`config.mk`:
```
export PLATFORM = asap7
export DESIGN_NAME = seq_mult_ctrl
export DESIGN_NICKNAME = d
export VERILOG_FILES = /design/src/rtl/seq_mult_ctrl.sv
export SDC_FILE = /design/constraint.sdc
export NUM_CORES = 1
export LEC_CHECK = 0
export ABC_AREA = 1
export BUFFER_PORTS_ARGS = -buffer_cell BUFx2_ASAP7_75t_R
export CAP_MARGIN = 20
export CORE_ASPECT_RATIO = 0.7
export CORE_MARGIN = 1.5
export CORE_UTILIZATION = 35
export CORNER = WC
export CTS_CLUSTER_SIZE = 30
export DETAILED_ROUTE_END_ITERATION = 8
export PLACE_DENSITY_LB_ADDON = 0.1
export SLEW_MARGIN = 20
export SYNTH_ARGS = -nofsm -noshare
export SYNTH_HDL_FRONTEND = slang
export SYNTH_SLANG_ARGS = --single-unit
```
`constraint.sdc`:
```
# times in ps, capacitances in fF
create_clock -name clk -period 750 [get_ports clk]
set_clock_uncertainty 20 [all_clocks]
set_input_delay 112.5 -clock clk [delete_from_list [all_inputs] [get_ports clk]]
set_output_delay 112.5 -clock clk [all_outputs]
set_load 2 [all_outputs]
```
`src/rtl/seq_mult_ctrl.sv`:
```
// Sequential shift-add multiplier: one partial product per clock into a 2*WIDTH-bit accumulator.
// Define SEQ_MULT_SIGNED_EN for two's-complement operands (Baugh-Wooley final subtract).
module seq_mult_ctrl #(
  parameter int WIDTH = 5
) (
  input  logic               clk,
  input  logic               rst,
  input  logic               start,
  input  logic [WIDTH-1:0]   a,
  input  logic [WIDTH-1:0]   b,
  output logic               busy,
  output logic               done,
  output logic [2*WIDTH-1:0] product
);

  localparam int PW = 2 * WIDTH;
  localparam int SW = (WIDTH > 1) ? $clog2(WIDTH) : 1;

  localparam logic [1:0] ST_IDLE = 2'd0;
  localparam logic [1:0] ST_ACC  = 2'd1;
  localparam logic [1:0] ST_DONE = 2'd2;

  logic [1:0]       state_r;
  logic [WIDTH-1:0] a_r;
  logic [WIDTH-1:0] b_r;
  logic [PW-1:0]    acc_r;
  logic [SW-1:0]    step_r;
  logic             busy_r;
  logic             done_r;
  logic [PW-1:0]    product_r;

  logic [PW-1:0]    a_ext_s;
  logic [PW-1:0]    pp_s;
  logic             last_s;
  logic [PW-1:0]    sum_s;

  // Partial product for multiplier bit idx: extended multiplicand gated by that bit, weighted by 2^idx.
  function automatic logic [PW-1:0] partial_product(input logic [PW-1:0] mcand,
                                                    input logic [WIDTH-1:0] mplier,
                                                    input logic [SW-1:0] idx);
    logic [PW-1:0] pp;
    if (mplier[idx]) begin
      pp = mcand << idx;
    end else begin
      pp = {PW{1'b0}};
    end
    return pp;
  endfunction

  // Step datapath: extend A, form pp_i, add (or subtract on the sign-weighted last step).
  always_comb begin
    a_ext_s = {PW{1'b0}};
    pp_s    = {PW{1'b0}};
    last_s  = 1'b0;
    sum_s   = {PW{1'b0}};
`ifdef SEQ_MULT_SIGNED_EN
    a_ext_s = {{WIDTH{a_r[WIDTH-1]}}, a_r};
`else
    a_ext_s = {{WIDTH{1'b0}}, a_r};
`endif
    pp_s   = partial_product(a_ext_s, b_r, step_r);
    last_s = (step_r == SW'(WIDTH - 1));
`ifdef SEQ_MULT_SIGNED_EN
    if (last_s) begin
      sum_s = acc_r - pp_s;
    end else begin
      sum_s = acc_r + pp_s;
    end
`else
    sum_s = acc_r + pp_s;
`endif
  end

  // Control FSM and all output registers.
  always_ff @(posedge clk) begin
    if (rst) begin
      state_r   <= ST_IDLE;
      a_r       <= {WIDTH{1'b0}};
      b_r       <= {WIDTH{1'b0}};
      acc_r     <= {PW{1'b0}};
      step_r    <= {SW{1'b0}};
      busy_r    <= 1'b0;
      done_r    <= 1'b0;
      product_r <= {PW{1'b0}};
    end else begin
      case (state_r)
        ST_IDLE: begin
          done_r <= 1'b0;
          if (start) begin
            a_r     <= a;
            b_r     <= b;
            acc_r   <= {PW{1'b0}};
            step_r  <= {SW{1'b0}};
            busy_r  <= 1'b1;
            state_r <= ST_ACC;
          end else begin
            busy_r  <= 1'b0;
            state_r <= ST_IDLE;
          end
        end
        ST_ACC: begin
          acc_r <= sum_s;
          if (last_s) begin
            product_r <= sum_s;
            busy_r    <= 1'b0;
            done_r    <= 1'b1;
            state_r   <= ST_DONE;
          end else begin
            step_r    <= step_r + SW'(1);
          end
        end
        ST_DONE: begin
          done_r  <= 1'b0;
          busy_r  <= 1'b0;
          state_r <= ST_IDLE;
        end
        default: begin
          busy_r  <= 1'b0;
          done_r  <= 1'b0;
          state_r <= ST_IDLE;
        end
      endcase
    end
  end

  assign busy    = busy_r;
  assign done    = done_r;
  assign product = product_r;

endmodule
```
Word level (Yosys, flattened, before mapping)
Index checks and enable logic that the tools add are counted.

word-level totals
  register bits after elaboration = 37
  bits of input ports = 13
  output and inout port bits = 12
  word-level logic and storage cells = 39

operators by class
  $add $sub $neg = 2
  magnitude comparators = 1
  equality and inequality tests = 5
  shift-type cells = 1
  multiplexer cells = 14
  bitwise logic cells = 1
  reduce and logical (&&, ||, !) cells = 7

operators with widths
  operator               count
  $mux W10               2
  $pmux W10 S2           1
  $add A10 B10 Y10       1
  $shl A5 B3 Y10         1
  $mux W3                2
  $ne A2 B2 Y1 const B   3
  $pmux W3 S2            1
  $reduce_and A2 Y1      3
  $lt A3 B4 Y1 const B   1
  $mux W1                4
  $pmux W2 S2            1
  $add A3 B1 Y3 const B  1
  $bmux W1 S3            1
  $eq A3 B3 Y1 const B   1
  $reduce_and A3 Y1      1
  $eq A2 B1 Y1 const B   1
  $logic_not A2 Y1       1
  $mux W2                1
  $pmux W1 S2            1
  $reduce_bool A2 Y1     1
  $reduce_or A2 Y1       1
  $not A1 Y1             1

Logic depth before layout (Yosys ltp)
Gate-level depths: netlist of run 1.

  depth after elaboration = 5
  depth in mapped cells = 15
  gate-level depth less buffers = 14

Worst setup path before layout of run 1
Ideal clock, no wire load.

  path kind = register to register
  start point = register step_r[0]
  end point = register acc_r[8]
  library setup time = 29.9 ps
  data arrival time = 526.4 ps
  data required time = 700.1 ps
  path slack = 173.7 ps
  stages on the path, launching flop included = 14
  buffers on the path = 1
  cells stage by stage = DFFHQNx1 BUFx12f INVx11 NOR2x1 OAI21x1 OAI21x1 OAI21x1 FAx1 NAND3x1 AOI21x1 NAND2x1 AO21x1 XOR2x2 OAI21x1

between the ends
  longest elaborated chain between the ends = 5
  elaborated cells between the ends (all ways) = 6
  those cells by class = 1 x add/sub; 1 x shift; 4 x mux

ends and longest elaborated chain
  what                           RTL line  RTL
  start, declared                27        logic [SW-1:0] step_r;
  start signal, assigned         81        step_r <= {SW{1'b0}};
  start signal, assigned         93        step_r <= {SW{1'b0}};
  start signal, assigned         109       step_r <= step_r + SW'(1);
  $bmux W1 S3                    42        if (mplier[idx]) begin
  $mux W1 (implied by the code)  42
  $mux W10 (*)                   42
  $add A10 B10 Y10 (*)           70        sum_s = acc_r + pp_s;
  $pmux W10 S2 (*)               86        case (state_r)
  end signal, assigned           80        acc_r <= {PW{1'b0}};
  end signal, assigned           92        acc_r <= {PW{1'b0}};
  end signal, assigned           102       acc_r <= sum_s;
  end, declared                  26        logic [PW-1:0] acc_r;

Every way passes the cells marked *; elsewhere a longest branch is shown, timed or not. The select of a mux whose other input is x is not followed.
A chain may end at the register's enable or synchronous reset.

Final worst setup path of run 1
Same ends and word-level chain as after synthesis.

==> flow_summary.json, run 1 <==
{
  "yosysTopAreaCell": "DFFHQNx1",
  "gp_congestion": 0.545,
  "cts_hold_buf": 0,
  "register_area_um2": 10.5,
  "synth.avg_cell_area_um2": 0.118,
  "num_vias": 2707,
  "ys.flop_type": "DFFHQNx1",
  "start_util_pct": 36.2,
  "final_cells": 422,
  "first_pass_iters": 3,
  "drc_errors": 0,
  "final_max_slew_viol_count": 0,
  "synth_seq_cells": 36,
  "synth_top_area_share_pct": 26.3,
  "mostFrequentLayoutCells": "INVx1 (50), DFFHQNx1 (36), AOI21x1 (34)",
  "final_common_cell": "INVx1",
  "cts_max_level": 2,
  "setup_violations": 0,
  "dp_cells": 414,
  "overflow": 0,
  "path_delay_family": "compound AO/OA/AOI/OAI gates",
  "status": "finished clean",
  "grt_max_degree": 24,
  "reg2reg_depth": 13,
  "synth_seq_area_share_pct": 26.3,
  "die-area_um2": 188,
  "fin_nets": 371,
  "setup_tns_ps": 0,
  "synth_cell_types": 30,
  "period_share_pct": 89.7,
  "path_buf_inv": 2,
  "drive_above_1_share_pct": 29.6,
  "crit_path_cell_trace": "BUFx2 > INVx11 > NOR2x1 > OAI21x1 > OAI21x1 > OAI21x1 > FAx1 > NAND3x1 > AOI21x1 > NAND2x1 > AO21x1 > XOR2x2 > OAI21x1",
  "grt_pass1_wl_um": 1290,
  "rrSetupSlack_ps": 77,
  "pwr_density_cell_nw_per_um2": 2620,
  "multi_input_area_um2": 25.0,
  "r2r_start": "step_r[0]",
  "peakVddDrop_mv": 0.767,
  "clkLatencyLatePin_ps": 83,
  "clock_path_buffers": 2,
  "worstReg2RegEnd": "acc_r[8]",
  "rsz0062_at_grt": "false",
  "max_freq_mhz": 1490,
  "cts.sinks": 36,
  "tightest_slew_ps": 178,
  "finalHoldViolations": 0,
  "routed.top_layer": "M5",
  "layout_setup_ws_ps": 77.1,
  "total_power_mw": 0.114,
  "cp_common_cell": "OAI21x1",
  "cts_inserted_buffers": 5,
  "path_class": "flop to flop",
  "hp-class": "input port to flop",
  "place_hpwl_um": 641,
  "cts_setup_buffers": 0,
  "avgViaCountPerCell": 6.41,
  "path_clk_slew_ps": 39,
  "wl_m3_um": 321,
  "wl_m2_um": 424,
  "synth_area_leaders": "DFFHQNx1 (26%), AOI21x1 (9.9%), OAI21x1 (7.9%)",
  "max_cap_violations": 0,
  "hold_end": "b_r[4]",
  "grtUsageTotal_pct": 5.45,
  "num_antenna_cells": 0,
  "ant_nets": 0,
  "startpoint_type": "flop",
  "fp.dieH_um": 11.9,
  "synth_area_um2": 39.9,
  "yosysWarnings": 1,
  "async_flop_share_pct": 0,
  "wl_m4_um": 37,
  "cp.arrival_ps": 714,
  "io_pins": 25,
  "critPathMaxFanout": 9,
  "p_leak_nw": 560,
  "slowest_delay_ps": 104,
  "final.min_clock_period_ps": 673,
  "min-delay-start": "b[4]",
  "cts_resized": 0,
  "numPortBuffers": 24,
  "preCtsSetupSlack_ps": 86.5,
  "cts-root-buf": "BUFx4",
  "die_width_um": 15.8,
  "fill_cells": 582,
  "holdPathStages": 2,
  "routed_wl_um": 794,
  "drt_iter0_drc": 28,
  "syn_nets": 353,
  "crit_required_ps": 791,
  "endpoint_kind": "flop",
  "coreArea_um2": 110,
  "tritoncts": "done",
  "crit_slowest_cell": "DFFHQNx1",
  "wl_per_cell_um": 1.88,
  "slew_headroom_pct": 44.4,
  "rows": 32,
  "area_growth_pct": 8.77,
  "synth_cells": 339,
  "first_global_vias": 2531
}
[Yosys cell counts, types with 2 or more instances]
library cell   n
AND2x2        13
AND3x1         4
AO21x1        13
AO32x1         5
AOI21x1       34
BUFx2         14
BUFx3          2
DFFHQNx1      36
INVx1         50
INVx2          3
NAND2x1       33
NAND2x2        4
NAND3x1       10
NOR2x1        32
NOR2x2         3
NOR3x1         4
OA211x2        3
OA21x2        28
OAI21x1       27
OR3x1          3
XNOR2x2        3
XOR2x2         7
[flip-flops by register name, indices dropped and copies added, names as in the netlist]
register / flops
acc_r: 10
product: 10
a_r: 5
b_r: 5
step_r: 3
busy: 1
done: 1
state_r: 1
[report_power, final]
part / switching [mW] / leakage [nW] / total (mW) / internal (mW)
logic: 0.0149 / 443 / 0.0239 / 0.00853
registers: 0.00167 / 94.0 / 0.0481 / 0.0464
clock network: 0.0170 / 23.5 / 0.0417 / 0.0247
[cells by family (layout without fill, tap and decap cells)]
logic type / after synthesis / in the layout / share of synthesized area, %
buffers and inverters: 74 / 93 / 11.1
flip-flops: 36 / 36 / 26.3
AND/OR/NAND/NOR: 108 / 108 / 27.9
XOR/XNOR: 10 / 10 / 4.02
AO/OA/AOI/OAI: 110 / 110 / 30.2
adder cells (fa/ha/maj): 1 / 1 / 0.512
[how the worst max path moves through the flow]
stage | startpoint | to | slack [ps] | cells past startpoint
CTS | step_r[0] | acc_r[8] | 78 | 13
global route | step_r[0] | acc_r[8] | 49 | 13
finish | step_r[0] | acc_r[8] | 77 | 13
floorplan | step_r[0] | acc_r[8] | 174 | 13
global placement | step_r[0] | product[8] | 93 | 13
detailed placement | step_r[0] | acc_r[8] | 87 | 13
[metal layers]
metal / GRT usage (%) / up-vias
M1: - / 1120
M2: 14.8 / 1492
M3: 8.90 / 75
M4: 1.86 / 20
M5: 1.06 / 0
M6: 0 / 0
M7: 0 / -
[stage by stage]
step / hold WS (ps) / instance area, um^2 / util, %
2_1_floorplan: 75.2 / 39.9 / -
3_3_place_gp: 77.8 / 42.2 / 38.3
3_5_place_dp: 78.7 / 42.2 / 38.3
4_1_cts: 37.6 / 43.4 / 39.4
5_1_grt: 33.7 / 43.4 / 39.4
6_report: 40.0 / 43.4 / 39.4
[worst reg2reg max path, delay by kind of cell, from the launching register on]
| kind | cells | stage delay, ps |
|---|---|---|
| xor+xnor | 1 | 46 |
| fa+ha+maj | 1 | 58 |
| compound gates | 6 | 220 |
| buf+inv | 2 | 99 |
| flops | 1 | 104 |
| simple gates | 3 | 103 |
[final cells by class]
cell class / instances / area share, %
clock buffer: 7 / 2.65
sequential: 36 / 24.2
inverter: 55 / 6.08
clock inverter: 1 / 0.168
multi-input combinational: 229 / 57.6
tap: 64 / 4.30
timing repair buffer: 30 / 5.04
Note: power is estimated with default switching activity, not from simulation.
==> inputs of run 2 (changes only) <==
Settings changed: CAP_MARGIN 20 to unset, PLACE_DENSITY_LB_ADDON 0.1 to unset, REMOVE_ABC_BUFFERS set to 1.
==> run 2 against run 1 <==
Critical path depth down 1. Critical endpoint is now acc_r[6]. First-iteration DRC count fell by 64%. Worst setup slack improved by 11 ps. Cell count is 0.47% lower. Worst hold slack improved by 3.4 ps. Largest cell class unchanged. Largest power group unchanged. Fmax is 1.7% higher. Combinational power about the same.
==> flow_summary.json, run 2 (synthesis gave the netlist of run 1 again) <==
{
  "area_growth_pct": 7.97,
  "cts_hold_buf": 0,
  "ant_nets": 0,
  "wl_per_cell_um": 1.82,
  "max_cap_violations": 0,
  "peakVddDrop_mv": 0.597,
  "startpoint_type": "flop",
  "drive_above_1_share_pct": 29.2,
  "routed.top_layer": "M5",
  "first_global_vias": 2541,
  "max_freq_mhz": 1510,
  "slew_headroom_pct": 44.4,
  "finalHoldViolations": 0,
  "num_vias": 2695,
  "setup_tns_ps": 0,
  "io_pins": 25,
  "num_antenna_cells": 0,
  "clkLatencyLatePin_ps": 82,
  "intPower_mw": 0.0750,
  "rsz0062_at_grt": "false",
  "fill_cells": 569,
  "crit_path_cell_trace": "BUFx2 > OAI21x1 > OAI21x1 > OAI21x1 > FAx1 > NAND3x1 > AOI21x1 > NAND2x1 > NAND2x1 > AND2x2 > OAI21x1 > AOI21x1",
  "cts_setup_buffers": 0,
  "fin_nets": 369,
  "die-area_um2": 188,
  "status": "finished clean",
  "hold_slack_ps": 43.3,
  "avgViaCountPerCell": 6.42,
  "coreArea_um2": 110,
  "overflow": 0,
  "power_frac_comb_pct": 22.2,
  "power.switching_mw": 0.0322,
  "p_leak_nw": 553,
  "path_class": "flop to flop",
  "grtUsageTotal_pct": 5.23,
  "cts.sinks": 36,
  "clock_power_share_pct": 33.2,
  "final.min_clock_period_ps": 662,
  "first_pass_iters": 3,
  "crit_slowest_cell": "DFFHQNx1",
  "total_power_mw": 0.108,
  "endpoint_kind": "flop",
  "die_width_um": 15.8,
  "setup_violations": 0,
  "grt_pass1_wl_um": 1240,
  "hp-class": "input port to flop",
  "cts_inserted_buffers": 5,
  "pwr_density_cell_nw_per_um2": 2500,
  "cp.arrival_ps": 702,
  "critPathMaxFanout": 9,
  "start_util_pct": 36.2,
  "wl_m3_um": 308,
  "numPortBuffers": 24,
  "gp_congestion": 0.525,
  "mostFrequentLayoutCells": "INVx1 (50), DFFHQNx1 (36), AOI21x1 (34)",
  "fp.dieH_um": 11.9,
  "cts-root-buf": "BUFx4",
  "tritoncts": "done",
  "path_clk_slew_ps": 35,
  "grt_max_degree": 24,
  "dp_cells": 412,
  "routed_wl_um": 765,
  "wl_m4_um": 56,
  "crit_required_ps": 790,
  "tightest_slew_ps": 178,
  "power_frac_seq_pct": 44.6,
  "place_hpwl_um": 606,
  "switching_share_pct": 29.9,
  "clock_path_buffers": 2,
  "final_cells": 420,
  "final_common_cell": "INVx1",
  "rows": 32,
  "cts_resized": 0,
  "wl_m2_um": 389,
  "drt_iter0_drc": 10,
  "final_max_slew_viol_count": 0,
  "drc_errors": 0,
  "slowest_delay_ps": 124,
  "period_share_pct": 88.2,
  "cp_common_cell": "OAI21x1",
  "cts_max_level": 2
}
-- run 2: changes by cell type in the layout (fill, tap and decap cells not counted), sizes merged --
cell / delta
BUF: -1
INV: -1
-- run 2: cell type report --
class                   count  area (um^2)  share of cell area [%]
well taps                  64         1.87                    4.33
clock buffers               8         1.04                    2.40
multi-input cells         229         25.0                    58.0
flip-flops and latches     36         10.5                    24.4
inverters                  55         2.64                    6.13
repair buffers             28         2.06                    4.77
-- run 2: critical path, delay by kind of cell, from the launching register on --
kind                       cells  cell delay, ps
and+or+nand+nor                4             123
AOI/OAI and AO/OA              6             221
adders and majority gates      1              65
DFF                            1             124
buffers and inverters          1              84
-- run 2: final timing paths --
path / endpoint / startpoint / slack [ps] / depth (start not counted)
setup / recovery: acc_r[6] / step_r[1] / 88 / 12
hold / removal: a_r[1] / a[1] / 43 / 2
setup reg to reg: acc_r[6] / step_r[1] / 88 / 12
hold reg to reg: product[9] / product[9] / 78 / 2
-- run 2: routing by layer --
layer  vias to the layer above  GRT usage (%)
M1                        1116              -
M2                        1476           14.1
M3                          89           8.62
M4                          14           1.80
M5                           0          0.944
M6                           0              0
M7                           -              0
-- run 2: power by group through the flow --
| stage | Sequential, mW | Clock, mW | Combinational, mW |
|---|---|---|---|
| after floorplan | 0.0507 | 0 | 0.0193 |
| after global placement | 0.0498 | 0 | 0.0238 |
| after detailed placement | 0.0498 | 0 | 0.0239 |
| final | 0.0480 | 0.0358 | 0.0239 |
| after global routing | 0.0481 | 0.0376 | 0.0253 |
| after CTS | 0.0480 | 0.0363 | 0.0240 |
-- run 2: stage by stage --
step / setup slack, ps / util, % / instance area (um^2)
after CTS: 90.6 / 39.1 / 43.1
after global placement: 106 / 38.2 / 42.0
after detailed placement: 93.7 / 38.2 / 42.0
after floorplan: 40.0 / - / 38.1
final: 88.5 / 39.1 / 43.1
after global routing: 64.9 / 39.1 / 43.1
